$ cat src/rtl/cache_arb_pkg.sv
`default_nettype none
`timescale 1ns/1ps
// ============================================================================
//  Module      : cache_arb_pkg
//  Description : Shared types and defaults for the cache port arbiter:
//                FSM state encoding, port-owner encoding, request bit
//                positions and default widths/timeout.
//  Revision    : 1.0 - initial release
// ============================================================================
package cache_arb_pkg;

    localparam int DEF_ADDR_W  = 10;
    localparam int DEF_DATA_W  = 32;
    localparam int DEF_TIMEOUT = 64;

    // Bit positions inside the two-entry request / grant vectors.
    localparam int REQ_I = 0;
    localparam int REQ_D = 1;

    typedef enum logic [1:0] {
        ST_IDLE  = 2'd0,
        ST_ISSUE = 2'd1,
        ST_WAIT  = 2'd2,
        ST_DONE  = 2'd3
    } state_t;

    typedef enum logic {
        OWN_I = 1'b0,
        OWN_D = 1'b1
    } owner_t;

endpackage : cache_arb_pkg
`default_nettype wire

$ cat src/rtl/arb_rr2.sv
`default_nettype none
`timescale 1ns/1ps
// ============================================================================
//  Module      : arb_rr2
//  Description : Two-requester round-robin choice. A lone request is granted
//                directly; on a conflict the requester not granted last wins.
//                Grant is one-hot (bit REQ_I = instruction, REQ_D = data).
//  Revision    : 1.0 - initial release
// ============================================================================
module arb_rr2
    import cache_arb_pkg::*;
(
    input  logic [1:0] req_i,
    input  owner_t     last_i,
    output logic [1:0] gnt_o
);

    // Combinational one-hot grant with alternation on conflict.
    always_comb begin
        gnt_o = 2'b00;
        unique case (req_i)
            2'b01:   gnt_o[REQ_I] = 1'b1;
            2'b10:   gnt_o[REQ_D] = 1'b1;
            2'b11: begin
                if (last_i == OWN_I) begin
                    gnt_o[REQ_D] = 1'b1;
                end else begin
                    gnt_o[REQ_I] = 1'b1;
                end
            end
            default: gnt_o = 2'b00;
        endcase
    end

endmodule : arb_rr2
`default_nettype wire

$ cat src/rtl/cache_port_arbiter.sv
`default_nettype none
`timescale 1ns/1ps
// ============================================================================
//  Module      : cache_port_arbiter
//  Description : Shares one cache port between an instruction-fetch read port
//                and a data read/write port. Each access walks
//                IDLE -> ISSUE -> WAIT -> DONE; a hit completes 3 cycles after
//                the request is sampled, each stall cycle adds one. A stall
//                lasting TIMEOUT WAIT cycles ends the access with data 0 and
//                sets the sticky Err flag.
//  Revision    : 1.0 - initial release
// ============================================================================
module cache_port_arbiter
    import cache_arb_pkg::*;
#(
    parameter int ADDR_W  = DEF_ADDR_W,
    parameter int DATA_W  = DEF_DATA_W,
    parameter int TIMEOUT = DEF_TIMEOUT
) (
    input  logic              clk,
    input  logic              rst,
    // instruction-fetch read port
    input  logic              I_Req,
    input  logic [ADDR_W-1:0] I_Address,
    output logic              I_Ready,
    output logic [DATA_W-1:0] I_Data,
    // data port
    input  logic              D_Read,
    input  logic              D_Write,
    input  logic [ADDR_W-1:0] D_Address,
    input  logic [DATA_W-1:0] D_Data_In,
    output logic              D_Ready,
    output logic [DATA_W-1:0] D_Data_Out,
    // cache port
    output logic              Mem_Read,
    output logic              Mem_Write,
    output logic [ADDR_W-1:0] Word_address,
    output logic [DATA_W-1:0] Data_In,
    input  logic              stall,
    input  logic [DATA_W-1:0] Data_Out,
    // sticky timeout flag
    output logic              Err
);

    localparam int CNT_W = (TIMEOUT > 1) ? $clog2(TIMEOUT) : 1;
    localparam logic [CNT_W-1:0] CNT_LAST = CNT_W'(TIMEOUT - 1);

    state_t            state_q, state_d;
    owner_t            owner_q, owner_d;
    owner_t            last_q,  last_d;
    logic              write_q, write_d;
    logic [ADDR_W-1:0] addr_q,  addr_d;
    logic [DATA_W-1:0] wdata_q, wdata_d;
    logic [DATA_W-1:0] rdata_q, rdata_d;
    logic [CNT_W-1:0]  cnt_q,   cnt_d;
    logic              err_q,   err_d;

    logic [1:0]        w_req;
    logic [1:0]        w_gnt;

    assign w_req[REQ_I] = I_Req;
    assign w_req[REQ_D] = D_Read | D_Write;

    arb_rr2 u_arb (
        .req_i  (w_req),
        .last_i (last_q),
        .gnt_o  (w_gnt)
    );

    // State and access-context registers.
    always_ff @(posedge clk) begin
        if (rst) begin
            state_q <= ST_IDLE;
            owner_q <= OWN_I;
            last_q  <= OWN_I;       // data wins the first conflict after reset
            write_q <= 1'b0;
            addr_q  <= '0;
            wdata_q <= '0;
            rdata_q <= '0;
            cnt_q   <= '0;
            err_q   <= 1'b0;
        end else begin
            state_q <= state_d;
            owner_q <= owner_d;
            last_q  <= last_d;
            write_q <= write_d;
            addr_q  <= addr_d;
            wdata_q <= wdata_d;
            rdata_q <= rdata_d;
            cnt_q   <= cnt_d;
            err_q   <= err_d;
        end
    end

    // Next-state logic: grant in IDLE, one-cycle issue, stall wait, one-cycle done.
    always_comb begin
        state_d = state_q;
        owner_d = owner_q;
        last_d  = last_q;
        write_d = write_q;
        addr_d  = addr_q;
        wdata_d = wdata_q;
        rdata_d = rdata_q;
        cnt_d   = cnt_q;
        err_d   = err_q;

        unique case (state_q)
            ST_IDLE: begin
                if (w_gnt[REQ_D]) begin
                    owner_d = OWN_D;
                    last_d  = OWN_D;
                    addr_d  = D_Address;
                    wdata_d = D_Data_In;
                    write_d = D_Write;      // read+write together counts as write
                    state_d = ST_ISSUE;
                end else if (w_gnt[REQ_I]) begin
                    owner_d = OWN_I;
                    last_d  = OWN_I;
                    addr_d  = I_Address;
                    wdata_d = '0;
                    write_d = 1'b0;
                    state_d = ST_ISSUE;
                end
            end
            ST_ISSUE: begin
                cnt_d   = '0;
                state_d = ST_WAIT;
            end
            ST_WAIT: begin
                if (!stall) begin
                    rdata_d = write_q ? wdata_q : Data_Out;
                    state_d = ST_DONE;
                end else if (cnt_q == CNT_LAST) begin
                    err_d   = 1'b1;
                    rdata_d = '0;
                    state_d = ST_DONE;
                end else begin
                    cnt_d = cnt_q + 1'b1;
                end
            end
            ST_DONE: begin
                state_d = ST_IDLE;
            end
            default: state_d = ST_IDLE;
        endcase
    end

    // Output decode: everything is zero outside the state that drives it.
    always_comb begin
        Mem_Read     = 1'b0;
        Mem_Write    = 1'b0;
        Word_address = '0;
        Data_In      = '0;
        I_Ready      = 1'b0;
        I_Data       = '0;
        D_Ready      = 1'b0;
        D_Data_Out   = '0;
        if (state_q == ST_ISSUE) begin
            Mem_Read     = ~write_q;
            Mem_Write    = write_q;
            Word_address = addr_q;
            Data_In      = write_q ? wdata_q : '0;
        end
        if (state_q == ST_DONE) begin
            if (owner_q == OWN_D) begin
                D_Ready    = 1'b1;
                D_Data_Out = rdata_q;
            end else begin
                I_Ready    = 1'b1;
                I_Data     = rdata_q;
            end
        end
    end

    assign Err = err_q;

endmodule : cache_port_arbiter
`default_nettype wire

$ cat config.mk
export PLATFORM = asap7
export DESIGN_NAME = cache_port_arbiter
export DESIGN_NICKNAME = d
export VERILOG_FILES = /design/src/rtl/cache_arb_pkg.sv /design/src/rtl/arb_rr2.sv /design/src/rtl/cache_port_arbiter.sv
export SDC_FILE = /design/constraint.sdc
export NUM_CORES = 1
export LEC_CHECK = 0
export BUFFER_PORTS_ARGS = -buffer_cell BUFx2_ASAP7_75t_R
export CORE_ASPECT_RATIO = 1.1
export CORE_MARGIN = 1
export CORE_UTILIZATION = 35
export CORNER = TC
export DETAILED_ROUTE_END_ITERATION = 6
export PLACE_DENSITY = 0.7
export SYNTH_ARGS = -nofsm -noshare
export SYNTH_HDL_FRONTEND = slang
export SYNTH_HIERARCHICAL = 1
export SYNTH_MINIMUM_KEEP_SIZE = 0
export SYNTH_SLANG_ARGS = --single-unit
$ cat constraint.sdc
# times in ps, capacitances in fF
create_clock -name clk -period 287 [get_ports clk]
set_input_delay 14.35 -clock clk [delete_from_list [all_inputs] [get_ports clk]]
set_output_delay 14.35 -clock clk [all_outputs]
set_load 1 [all_outputs]
$ cat asap7_excerpts/config.mk
# From asap7/config.mk (excerpt)
# A value set with ?= is a default, which the design's own settings replace.
export DONT_USE_CELLS          = *x1p*_ASAP7* *xp*_ASAP7*
export DONT_USE_CELLS          += SDF* ICG*
export PLACE_DENSITY ?= 0.60
export MIN_ROUTING_LAYER       ?= M2
export MIN_CLK_ROUTING_LAYER   ?= M4
export MAX_ROUTING_LAYER       ?= M7
$ cat asap7_excerpts/tech.lef
# From asap7/lef/asap7_tech_1x_201209.lef (excerpt)
LAYER M1
  TYPE ROUTING ;
  DIRECTION VERTICAL ;
  PITCH 0.036 ;
  WIDTH 0.018 ;
END M1
LAYER M2
  TYPE ROUTING ;
  DIRECTION HORIZONTAL ;
  WIDTH 0.018 ;
  PITCH 0.045 0.036 ;
END M2
LAYER M3
  TYPE ROUTING ;
  DIRECTION VERTICAL ;
  PITCH 0.036 ;
  WIDTH 0.018 ;
END M3
LAYER M4
  TYPE ROUTING ;
  DIRECTION HORIZONTAL ;
  PITCH 0.048 ;
  WIDTH 0.024 ;
END M4
LAYER M5
  TYPE ROUTING ;
  DIRECTION VERTICAL ;
  PITCH 0.048 ;
  WIDTH 0.024 ;
END M5
LAYER M6
  TYPE ROUTING ;
  DIRECTION HORIZONTAL ;
  PITCH 0.064 ;
  WIDTH 0.032 ;
END M6
LAYER M7
  TYPE ROUTING ;
  DIRECTION VERTICAL ;
  PITCH 0.064 ;
  WIDTH 0.032 ;
  TYPE ROUTING ;
  DIRECTION VERTICAL ;
END M7
# From asap7/lef/asap7sc7p5t_28_R_1x_220121a.lef (excerpt)
SITE asap7sc7p5t
  CLASS CORE ;
  SIZE 0.054 BY 0.270 ;
END asap7sc7p5t
$ cat asap7_excerpts/setRC.tcl
# From asap7/setRC.tcl (excerpt)
# kohm/um and fF/um, for estimates until the routed wires are extracted.
set_layer_rc -layer M2 -resistance 4.62311E-02 -capacitance 1.84542E-01
set_layer_rc -layer M3 -resistance 3.63251E-02 -capacitance 1.53955E-01
set_layer_rc -layer M4 -resistance 2.03083E-02 -capacitance 1.89434E-01
set_layer_rc -layer M5 -resistance 1.93005E-02 -capacitance 1.71593E-01
set_layer_rc -layer M6 -resistance 1.18619E-02 -capacitance 1.76146E-01
set_layer_rc -layer M7 -resistance 1.25311E-02 -capacitance 1.47030E-01
set_wire_rc -signal -resistance 3.23151E-02 -capacitance 1.73323E-01
set_wire_rc -clock -resistance 5.13971E-02 -capacitance 1.44549E-01
$ cat asap7_excerpts/cells.lib
/* Parts of the Liberty data used for synthesis and timing (excerpt, values as in the source).
   Cells: for some kinds of gate, the type with the most instances after synthesis (run 1). Some
   cells of the worst setup path after layout (run 1) are included. Some of that path's arcs have
   their delay table, in full. All files have the units and conditions of the first. Everything else
   is left out. */
/* asap7/lib/NLDM/asap7sc7p5t_INVBUF_RVT_TT_nldm_220122.lib.gz */
library (asap7sc7p5t_INVBUF_RVT_TT_nldm_211120) {
  delay_model : table_lookup;
  capacitive_load_unit (1,ff);
  leakage_power_unit : "1pW";
  time_unit : "1ps";
  voltage_unit : "1V";
  nom_temperature : 25;
  nom_voltage : 0.7;
  operating_conditions (PVT_0P7V_25C) {
    process : 1;
    temperature : 25;
    voltage : 0.7;
  }
  lu_table_template (delay_template_7x7_x1) {
    variable_1 : input_net_transition;
    variable_2 : total_output_net_capacitance;
  }
  cell (BUFx6f_ASAP7_75t_R) {
    area : 0.1458;
    pin (Y) {
      direction : output;
      function : "A";
      max_capacitance : 184.32;
      timing () {
        related_pin : "A";
        timing_sense : positive_unate;
        timing_type : combinational;
        cell_fall (delay_template_7x7_x1) {
          index_1 ("5, 10, 20, 40, 80, 160, 320");
          index_2 ("2.88, 5.76, 11.52, 23.04, 46.08, 92.16, 184.32");
          values ( \
            "15.8558, 18.1043, 21.8641, 28.5753, 41.4033, 66.7055, 117.228", \
            "17.6858, 19.9362, 23.7036, 30.4251, 43.2495, 68.5685, 119.083", \
            "21.2604, 23.4789, 27.2467, 33.9522, 46.7578, 72.028, 122.543", \
            "27.2737, 29.6023, 33.501, 40.2615, 53.0502, 78.4474, 128.971", \
            "35.5785, 38.1133, 42.1747, 49.1103, 61.9839, 87.2891, 137.748", \
            "46.8189, 49.6562, 54.0969, 61.3466, 74.2953, 99.6163, 150.213", \
            "62.2754, 65.5446, 70.569, 78.3292, 91.6669, 116.761, 167" \
          );
        }
      }
    }
    pin (A) {
      direction : input;
      capacitance : 1.20287;
    }
  }
}
/* asap7/lib/NLDM/asap7sc7p5t_OA_RVT_TT_nldm_211120.lib.gz */
library (asap7sc7p5t_OA_RVT_TT_nldm_211120) {
  cell (OA21x2_ASAP7_75t_R) {
    area : 0.10206;
    leakage_power () {
      value : 177.822;
    }
    pin (Y) {
      direction : output;
      function : "(A1 * B) + (A2 * B)";
      max_capacitance : 92.16;
    }
    pin (A1) {
      direction : input;
      capacitance : 0.554684;
    }
    pin (A2) {
      direction : input;
      capacitance : 0.584891;
    }
    pin (B) {
      direction : input;
      capacitance : 0.572654;
    }
  }
}
/* asap7/lib/NLDM/asap7sc7p5t_SEQ_RVT_TT_nldm_220123.lib */
library (asap7sc7p5t_SEQ_RVT_TT_nldm_220123) {
  lu_table_template (delay_template_7x7) {
    variable_1 : input_net_transition;
    variable_2 : total_output_net_capacitance;
  }
  cell (DFFHQNx1_ASAP7_75t_R) {
    area : 0.2916;
    leakage_power () {
      value : 229.737;
    }
    pin (QN) {
      direction : output;
      function : "IQN";
      max_capacitance : 46.08;
    }
    pin (CLK) {
      direction : input;
      capacitance : 0.474736;
    }
    pin (D) {
      direction : input;
      capacitance : 0.558822;
    }
    ff (IQN,IQNN) {
      clocked_on : "CLK";
      next_state : "!D";
    }
  }
  cell (DFFHQNx2_ASAP7_75t_R) {
    area : 0.30618;
    pin (QN) {
      direction : output;
      function : "IQN";
      max_capacitance : 92.16;
      timing () {
        related_pin : "CLK";
        timing_sense : non_unate;
        timing_type : rising_edge;
        cell_fall (delay_template_7x7) {
          index_1 ("5, 10, 20, 40, 80, 160, 320");
          index_2 ("1.44, 2.88, 5.76, 11.52, 23.04, 46.08, 92.16");
          values ( \
            "56.9558, 62.9899, 72.3888, 86.116, 108.148, 147.468, 223.07", \
            "58.7106, 64.7409, 74.138, 87.8668, 109.908, 149.25, 224.819", \
            "62.0202, 68.0518, 77.445, 91.1746, 113.219, 152.559, 228.128", \
            "67.6857, 73.7106, 83.1076, 96.8401, 118.874, 158.205, 233.794", \
            "75.4957, 81.5261, 90.9239, 104.661, 126.75, 166.058, 241.624", \
            "85.8979, 91.923, 101.313, 115.049, 137.086, 176.45, 252.002", \
            "99.8237, 105.834, 115.222, 128.96, 151.034, 190.395, 266.077" \
          );
        }
      }
    }
    pin (CLK) {
      direction : input;
      capacitance : 0.474859;
    }
    pin (D) {
      direction : input;
      capacitance : 0.559029;
    }
    ff (IQN,IQNN) {
      clocked_on : "CLK";
      next_state : "!D";
    }
  }
}
/* asap7/lib/NLDM/asap7sc7p5t_SIMPLE_RVT_TT_nldm_211120.lib.gz */
library (asap7sc7p5t_SIMPLE_RVT_TT_nldm_211120) {
  cell (NAND2x1_ASAP7_75t_R) {
    area : 0.08748;
    leakage_power () {
      value : 91.2355;
    }
    pin (Y) {
      direction : output;
      function : "(!A) + (!B)";
      max_capacitance : 46.08;
    }
    pin (A) {
      direction : input;
      capacitance : 0.990183;
    }
    pin (B) {
      direction : input;
      capacitance : 0.990331;
    }
  }
  cell (NOR2x1_ASAP7_75t_R) {
    area : 0.08748;
    leakage_power () {
      value : 82.0628;
    }
    pin (Y) {
      direction : output;
      function : "(!A * !B)";
      max_capacitance : 46.08;
    }
    pin (A) {
      direction : input;
      capacitance : 1.00136;
    }
    pin (B) {
      direction : input;
      capacitance : 1.01718;
    }
  }
}
# Yosys cells after proc, flatten, opt, wreduce, memory -nomap -nowiden
# Cells that the tools add are included.
[totals] reg_bits=85 latchBits=0 ram_bits=0 romBits=0 inputBits=90 out_inout_bits=111 word_cells=64 mem_count=0
[op_classes] n_addsub=1 mul=0 div_mod_pow=0 magnitude_cmp=0 n_eq_ne=12 shifts=0 muxes=33 n_bitwise=2 reduce_logical=8
[ops] op="32-bit 2-to-1 mux" n=11
[ops] op="10-bit 2-to-1 mux" n=3
[ops] op="6-bit 2-to-1 mux" n=2
[ops] op="6-bit case mux with 2 select lines" n=1
[ops] op="1-bit 2-to-1 mux" n=9
[ops] op="2-bit == test, second input constant" n=4
[ops] op="2-bit 2-to-1 mux" n=4
[ops] op="2-bit case mux with 4 select lines" n=1
[ops] op="6-bit by 1-bit adder with 6-bit output, second input constant" n=1
[ops] op="6-bit == test, second input constant" n=1
[ops] op="2-bit AND reduction" n=3
[ops] op="3-bit AND reduction" n=2
[ops] op="2-bit by 1-bit == test with 1-bit output, second input constant" n=2
[ops] op="2-bit != test, second input constant" n=2
[ops] op="1-bit case mux with 2 select lines" n=2
[ops] op="2-bit nonzero test" n=2
[ops] op="3-bit by 1-bit != test with 1-bit output, second input constant" n=1
[ops] op="3-bit != test, second input constant" n=1
[ops] op="2-bit zero test" n=1
[ops] op="2-bit by 1-bit != test with 1-bit output, second input constant" n=1
[ops] op="1-bit inverter" n=1
[ops] op="1-bit OR" n=1

# Longest topological paths before layout
# Gate-level depths: netlist (run 1).
[logic_depth] ltp_word=6 mapped_depth=10 mapped_depth_nobuf=7

# Cells and area by module
# The synthesis (run 1) kept the hierarchy.
[modules_own_cells] module="cache_port_arbiter" instances=1 cells_per_inst=538 area_per_inst_um2=68.468 seq_area_each_um2=24.786
[modules_own_cells] module="arb_rr2" instances=1 cells_per_inst=3 area_per_inst_um2=0.277 seq_area_each_um2=0.000

# Least setup slack after synthesis (run 1)
# OpenSTA, ideal clock, no wires.
[synth_timing] path_kind="reg-to-reg" startpoint="register last_q" endpoint="register wdata_q[23]" setup_ps=20.7 t_arrival_ps=230.8 t_required_ps=266.3 setup_slack_ps=35.5 path_stages_with_launch=10 path_buffers=3 synth_period_minus_slack_ps=251.5 path_cell_list="DFFHQNx1 -> INVx1 -> AOI21x1 -> BUFx2 -> AND3x1 -> BUFx3 -> BUFx3 -> NAND2x1 -> OA21x2 -> NOR2x1"
[synth_between] elab_chain_len=4 word_cells_on_any_way=7 classes_between="mux (5); reduce/logical (2)"
[synth_lines] element="from (decl)" line_no="cache_port_arbiter.sv:50" source="owner_t last_q, last_d;"
[synth_lines] element="from (signal assigned)" line_no="cache_port_arbiter.sv:85" source="last_q <= last_d;"
[synth_lines] element="1-bit 2-to-1 mux (*)" line_no="arb_rr2.sv:25" source="if (last_i == OWN_I) begin"
[synth_lines] element="1-bit case mux with 2 select lines (*)" line_no="arb_rr2.sv:21" source="unique case (req_i)"
[synth_lines] element="named net w_gnt[1]" line_no="cache_port_arbiter.sv:59" source="logic [1:0] w_gnt;"
[synth_lines] element="2-bit nonzero test (no line)"
[synth_lines] element="2-bit AND reduction (no line)"
[synth_lines] element="to (signal assigned)" line_no="cache_port_arbiter.sv:88" source="wdata_q <= wdata_d;"
[synth_lines] element="to (decl)" line_no="cache_port_arbiter.sv:53" source="logic [DATA_W-1:0] wdata_q, wdata_d;"
# Mark *: on every way through the listed nets, which the timed path passes. The rest lies on a longest branch.
# A chain may end at the register's enable or synchronous reset.

# Final worst setup path (run 1)
[layout_timing] startpoint="register state_q[1]" endpoint="output port D_Data_Out[29]"
[layout_between] elab_chain_len=2
[layout_lines] element="from (decl)" line_no="cache_port_arbiter.sv:48" source="state_t state_q, state_d;"
[layout_lines] element="from (signal assigned)" line_no="cache_port_arbiter.sv:83" source="state_q <= state_d;"
[layout_lines] element="2-bit == test" line_no="cache_port_arbiter.sv:164" source="if (state_q == ST_DONE) begin"
[layout_lines] element="32-bit 2-to-1 mux" line_no="cache_port_arbiter.sv:164"
[layout_lines] element="to (decl)" line_no="cache_port_arbiter.sv:33" source="output logic [DATA_W-1:0] D_Data_Out,"
# No other way between the ends.

# The excerpt's cells in the synthesized netlist (run 1)
[synth_cell_usage] cell="NOR2x1" n=141 area_um2=12.335
[synth_cell_usage] cell="DFFHQNx1" n=85 area_um2=24.786
[synth_cell_usage] cell="NAND2x1" n=79 area_um2=6.911
[synth_cell_usage] cell="OA21x2" n=74 area_um2=7.552
[synth_cell_usage] cell="BUFx6f" n=3 area_um2=0.437
[synth_cell_usage] cell="types not in the excerpt (21)" n=159 area_um2=16.723
[synth_cell_usage] cell="total" n=541 area_um2=68.745

# Slew, load and delay along the final worst setup path (run 1)
# Extracted parasitics: loads include the wires, and delays are computed at the effective capacitance, not at the whole load.
[layout_launch] path_kind="reg-to-output" launch_clk_at_ps=64.5
[layout_path_arcs] cell="DFFHQNx2" pins="CLK -> QN" edges="rise -> fall" input_wire_delay_ps=0.0 input_transition_ps=25.6 fanout=2 load_fF=2.13 arc_delay_ps=66.5
[layout_path_arcs] cell="BUFx6f" pins="A -> Y" edges="fall -> fall" input_wire_delay_ps=0.2 input_transition_ps=26.8 fanout=6 load_fF=4.79 arc_delay_ps=24.6
[layout_path_arcs] cell="OR3x2" pins="C -> Y" edges="fall -> fall" input_wire_delay_ps=0.4 input_transition_ps=11.0 fanout=4 load_fF=7.70 arc_delay_ps=49.9
[layout_path_arcs] cell="BUFx6f" pins="A -> Y" edges="fall -> fall" input_wire_delay_ps=1.7 input_transition_ps=38.5 fanout=8 load_fF=10.96 arc_delay_ps=31.0
[layout_path_arcs] cell="NOR2x1" pins="B -> Y" edges="fall -> rise" input_wire_delay_ps=3.4 input_transition_ps=22.6 fanout=1 load_fF=0.75 arc_delay_ps=12.8
[layout_path_arcs] cell="BUFx2" pins="A -> Y" edges="rise -> rise" input_wire_delay_ps=0.1 input_transition_ps=15.7 fanout=1 load_fF=1.24 arc_delay_ps=20.3
[layout_capture] t_arrival_ps=275.5 t_required_ps=272.7 setup_slack_ps=-2.8

==> results.tsv, run 1 <==
metric	value	unit
m4_length	181	µm
dpl.cell_count	818	
async_flop_share	0	%
via_count	6041	
synth_area	68.7	µm²
synth_cell_type_count	26	
drive_gt1_share	55.3	%
vdd_drop_max	0.00274	V
critPathArrivalTime	275	ps
via_per_inst	6.22	
finalHoldViolations	0	
ff2ff_path_depth	8	
worst_pin_slew	118	ps
internal_power	0.000651	W
layout_min_cycle_time	290	ps
startpoint_type	register	
finClkSkew	4.09	ps
hold_path_class	input port to register	
ioPinCount	201	
hold_end	rdata_q[2]$_SDFFE_PP0P_	
initial_core_util	35.5	%
place_hpwl	1.28	mm
crit_top_cell	BUFx6f	
synth_top_area_share	36.1	%
fill_cells	941	
cts_max_level	3	
finalCritPeriodShare	101	%
cts-root-buf	BUFx4	
regToRegStartpoint	state_q[0]$_SDFFE_PP0P_	
wl_m3	931	µm
cts_buffers	9	
synth_fp_nets	631	
avgSynthCellArea	0.127	µm²
clk_latency	64	ps
finalSetupViolCount	23	
power_frac_comb	31.2	%
setup_slack	-2.80	ps
holdCritStartpoint	Data_Out[2]	
switching_share	31.7	%
p_leak	87.9	nW
synth_cells	541	
fp.dieW	15.4	µm
p_per_area	9800	nW/µm²
cp_slowest_stage_delay	66	ps
clock-sinks	85	
cts.path.max_buffers	2	
min_path_cells	5	
wl_per_cell	1.95	µm
portBuffers	200	
cp_slowest_cell	DFFHQNx2	
path_max_fanout	8	
drt-total-wl	1.90	mm
path_clk_slew	27	ps
path_cells	BUFx6f > OR3x2 > BUFx6f > NOR2x1 > BUFx2	
rows	54	
pre_cts_ws	31.7	ps
drt_iter0_drc	54	
synth_top_area_cell	DFFHQNx1	
dpl_cell_area	84.0	µm²
r2r_slack	12	ps
drc_errors	0	
gp_congestion	0.560	
critPathKind	register to primary output	
drt-m2-wl	685	µm
crit_family	buffers and inverters	
seq_power_share	45.1	%
yosys_warnings	33	
reg2reg_to	wdata_q[30]$_SDFFE_PP0P_	
power_switching	0.000302	W
power_frac_clock	23.6	%
drt_pass1_iterations	3	
ys_ff_latch	85	
outcome	complete, but fails checks	
fin_setup_tns	-28.5	ps
cap_viol_max_count	0	
cp.buffers_inverters	3	
rsz0062_at_grt	yes	
finalNonFillerCells	972	
grt_pass1_vias	5701	
yosys-top-cells-area	DFFHQNx1, NOR2x1, OA21x2	
slew_headroom	63.1	%
ys_seq_area_share	36.1	%
track_usage	8.61	%
dieArea	257	µm²
postLayoutCoreUtil	50.2	%
yosys_most_used_dff	DFFHQNx1	
fin_nets	949	
worst_setup_path_end_kind	primary output	
overflow	0	
cts_tree	done	
cp_num_cells	5	
finalInstanceArea	97.2	µm²
crit_required	273	ps
ant_nets	0	
violations	setup timing	
diodes	0	
grt_pass1_wl	2.83	mm
maxSlewViolCount	0	
setup.worst_path.start	state_q[1]$_SDFFE_PP0P_	
fmax	3.45	GHz
grt_max_degree	67	
syn2layout_area_growth	41.4	%
core-area	194	µm²
die_h	16.7	µm
cells in the mapped netlist, types with 3 or more instances:
master,count
AOI21x1,3
AND4x1,4
OA21x2,74
INVx1,24
NAND2x1,79
BUFx3,6
BUFx2,33
OR3x1,9
OAI22x1,32
NOR2x1,141
AOI211x1,11
AO21x1,3
BUFx12f,3
BUFx6f,3
BUFx4f,3
OA211x2,14
DFFHQNx1,85
AND3x1,4
cell type report:
cell class                      instances  area (µm²)  share of cell area [%]
Clock inverter                          2       0.146                   0.150
Inverter                               25        1.12                    1.16
Multi-Input combinational cell        383        38.7                    39.8
Tap cell                              108        3.15                    3.24
Sequential cell                        85        24.8                    25.5
Timing Repair Buffer                  355        27.6                    28.4
Clock buffer                           14        1.63                    1.68
power by group through the flow:
stage                     clock, W  combinational, W  sequential [W]
after floorplan                  0          0.000213        0.000439
after global placement           0          0.000248        0.000446
after detailed placement         0          0.000249        0.000446
after CTS                 0.000227          0.000291        0.000429
after global routing      0.000238          0.000311        0.000432
final                     0.000225          0.000297        0.000430
state kept, by name, summed over array words and instances (netlist names):
signal / cells
Err: 1
addr_q: 10
cnt_q: 6
write_q: 1
state_q: 2
last_q: 1
rdata_q: 32
wdata_q: 32
kinds of logic (layout without fill, tap and decap cells):
| logic type | after synthesis | in the layout | share of synthesized area, % |
|---|---|---|---|
| compound gates | 140 | 140 | 24.5 |
| flops | 85 | 85 | 36.1 |
| simple gates | 243 | 243 | 31.3 |
| buf+inv | 73 | 396 | 8.17 |
worst reg2reg max path: cells and delay by family, from the launching register on:
kind / cells / stage delay (ps)
compound gates: 2 / 70
buf+inv: 4 / 111
simple gates: 2 / 31
flops: 1 / 59
worst max path at each step:
stage | to | slack (ps)
global route | D_Data_Out[13] | -12
CTS | D_Data_Out[22] | -5
global placement | rdata_q[4]$_SDFFE_PP0P_ | 34
finish | D_Data_Out[29] | -3
detailed placement | wdata_q[13]$_SDFFE_PP0P_ | 32
floorplan | wdata_q[23]$_SDFFE_PP0P_ | 35
repair_timing:
action                                  CTS  global route
setup buffers                             3             0
endpoints found under the setup margin   43            98
hold buffers                            125             7
pin swaps                                 0             1
resized for setup                         3            55
endpoints found under the hold margin    78             7
cloned                                    0             3
per-layer routing:
layer / track usage, % / part of all wire, %
M3: 16.9 / 49
M6: 0 / 0
M4: 3.42 / 9.5
M5: 3.48 / 5.2
M2: 18.5 / 36
M7: 0 / 0
stage by stage:
step / hold WS (ps) / total power (W)
finish: 2.11 / 0.000953
global route: 0.0290 / 0.000981
CTS: 0.0736 / 0.000947
detailed placement: 54.4 / 0.000695
global placement: 53.9 / 0.000694
floorplan: 35.8 / 0.000652
placed cells by master (no fill, tap or decap), types with 3 or more instances in the layout:
master / instances
NOR2x2: 5
OA211x2: 14
OR3x1: 8
BUFx6f: 10
OAI22x1: 32
BUFx10: 4
AOI21x1: 3
BUFx2: 304
BUFx3: 39
AND4x1: 4
DFFHQNx1: 83
AOI211x1: 11
AND3x1: 3
NOR2x1: 136
OA21x2: 74
BUFx4: 9
INVx1: 23
NAND2x1: 79
(Power assumes the default switching activity.)
==> run 2, diff against run 1 <==
REMOVE_ABC_BUFFERS = 1   (was default)
==> run 2 against run 1 <==
The flow now finishes without violations. Sequential share of layout area down 0.97 points. First-iteration DRC count grew 72%. Utilization is 2.0 points higher. Critical path type unchanged. Sequential power barely moved. Total power grew 8.1%. Via count is 2.1% higher. Design area up 4.0%. Flip-flop and latch count stayed put. Maximum frequency rose by 1.6%. Non-clock buffer count grew 41.
==> results.tsv, run 2 (same netlist as run 1, synthesis figures left out) <==
metric	value	unit	change
crit_family	flip-flops		
maxSlewViolCount	0		unchanged
setup_slack	1.73	ps	+4.53 ps
path_cells	OR3x2 > BUFx6f > NOR2x1 > BUFx2		
cts-root-buf	BUFx4		
die_h	16.7	µm	unchanged
via_per_inst	6.09		-2.1%
drt_iter0_drc	93		+72%
portBuffers	200		unchanged
gp_congestion	0.562		+0.27%
cts.path.max_buffers	2		unchanged
fp.dieW	15.4	µm	unchanged
cp.buffers_inverters	2		-1
final_cell_mix	BUFx2, NOR2x1, DFFHQNx1, NAND2x1, OA21x2		
grt_max_degree	67		unchanged
drt-m2-wl	679	µm	-0.88%
drive_gt1_share	57.3	%	+2.0 points
core-area	194	µm²	unchanged
clk_latency	66	ps	+2 ps
drt-total-wl	1.89	mm	-0.32%
cts_tree	done		
cp_slowest_cell	DFFHQNx2		
cap_viol_max_count	0		unchanged
reg_top3	rdata_q (32), wdata_q (32), addr_q (10)		
startpoint_type	register		
finalSetupViolCount	0		-100%
layout_commonest_cell	BUFx2		
layout_min_cycle_time	285	ps	-4.53 ps
clock-sinks	85		unchanged
diodes	0		unchanged
ant_nets	0		unchanged
dieArea	257	µm²	unchanged
grt_pass1_vias	6083		+6.7%
fmax	3.51	GHz	+1.6%
crit_required	273	ps	about the same
postLayoutCoreUtil	52.2	%	+2.0 points
regArea	24.8	µm²	about the same
ioPinCount	201		unchanged
cts_buffers	9		unchanged
drc_errors	0		unchanged
vdd_drop_max	0.00343	V	+25%
fin_nets	990		+4.3%
hold_path_class	input port to register		
grt_pass1_wl	2.93	mm	+3.5%
grtUsagem3	18.1	%	+1.2 points
cts_max_level	3		unchanged
path_max_fanout	12		+4
slew_headroom	44.8	%	-18 points
critPathKind	register to primary output		
via_count	6166		+2.1%
wl_m3	920	µm	-1.2%
busiest_layer	M2		
cp_slowest_stage_delay	81	ps	+15 ps
finClkSkew	4.57	ps	+0.481 ps
grt_use_m2	18.2	%	-0.28 points
path_clk_slew	29	ps	+2 ps
rsz0062_at_grt	yes		
finalCritPeriodShare	99.4	%	-1.6 points
initial_core_util	35.5	%	unchanged
multi_input_area	38.5	µm²	-0.41%
finalPower	0.00103	W	+8.1%
overflow	0		unchanged
fill_cells	979		+4.0%
cp_num_cells	4		-1
critPathArrivalTime	271	ps	-5 ps
drt_pass1_iterations	4		+1
track_usage	8.89	%	+0.28 points
m4_length	201	µm	+11%
wl_per_cell	1.87	µm	-4.4%
pre_cts_ws	33.4	ps	+1.64 ps
place_hpwl	1.27	mm	-1.1%
worst_setup_path_end_kind	primary output		
p_per_area	10200	nW/µm²	+4.0%
outcome	finished, final reports clean		
finalHoldViolations	0		unchanged
fin_setup_tns	0	ps	+28.5 ps
ff2ff_path_depth	7		-1
min_path_cells	5		unchanged
syn2layout_area_growth	47.0	%	
p_leak	92.0	nW	+4.7%
worst_pin_slew	177	ps	+58.5 ps
m4_usage	3.51	%	+0.094 points
rows	54		unchanged
==> run 2: path summary, 6_finish.rpt <==
kind	end	slack (ps)	startpoint
hold reg to reg	rdata_q[23]$_SDFFE_PP0P_	58	rdata_q[23]$_SDFFE_PP0P_
setup / recovery	D_Data_Out[18]	2	state_q[0]$_SDFFE_PP0P_
hold / removal	wdata_q[8]$_SDFFE_PP0P_	3	D_Data_In[8]
setup reg to reg	addr_q[1]$_SDFFE_PP0P_	10	state_q[0]$_SDFFE_PP0P_
==> run 2: where the power goes <==
part / switching [W] / internal, W
clock network: 0.000135 / 0.000153
logic: 0.000153 / 0.000158
registers: 0.0000322 / 0.000398
total: 0.000320 / 0.000709
==> run 2: what timing repair did <==
item                                   4_1_cts  5_1_grt
hold buffers                               157        3
gates cloned                                 1        2
setup buffers                                5        7
endpoints found under the hold margin       77        3
resized for setup                           13       24
setup endpoints to repair                  101      100
pin swaps                                    2        1
==> run 2: through the flow <==
step / hold WS [ps] / instance area, µm² / cells
final: 2.75 / 101 / 1013
after global routing: 0.113 / 101 / 1013
after CTS: 0.109 / 99.4 / 1001
after detailed placement: 49.8 / 84.4 / 822
after global placement: 49.3 / 84.4 / 822
after floorplan: 9.06 / 64.2 / 493
==> run 2: layout make-up <==
class,count,area share [%]
tap,108,3.12
timing repair buffer,396,30.3
clock buffer,13,2.09
multi-input combinational,383,38.1
clock inverter,3,0.707
sequential,85,24.6
inverter,25,1.14
==> run 2: tightest hold or removal path: stages <==
cell	delay, ps
BUFx2	15
BUFx2	18
NAND2x1	11
OA21x2	18
NOR2x1	8
==> run 2: routing by layer <==
metal / up-vias / part of all wire [%]
M7: - / 0
M6: 0 / 0
M5: 0 / 4.8
M4: 109 / 11
M3: 368 / 49
M2: 3195 / 36
M1: 2494 / -
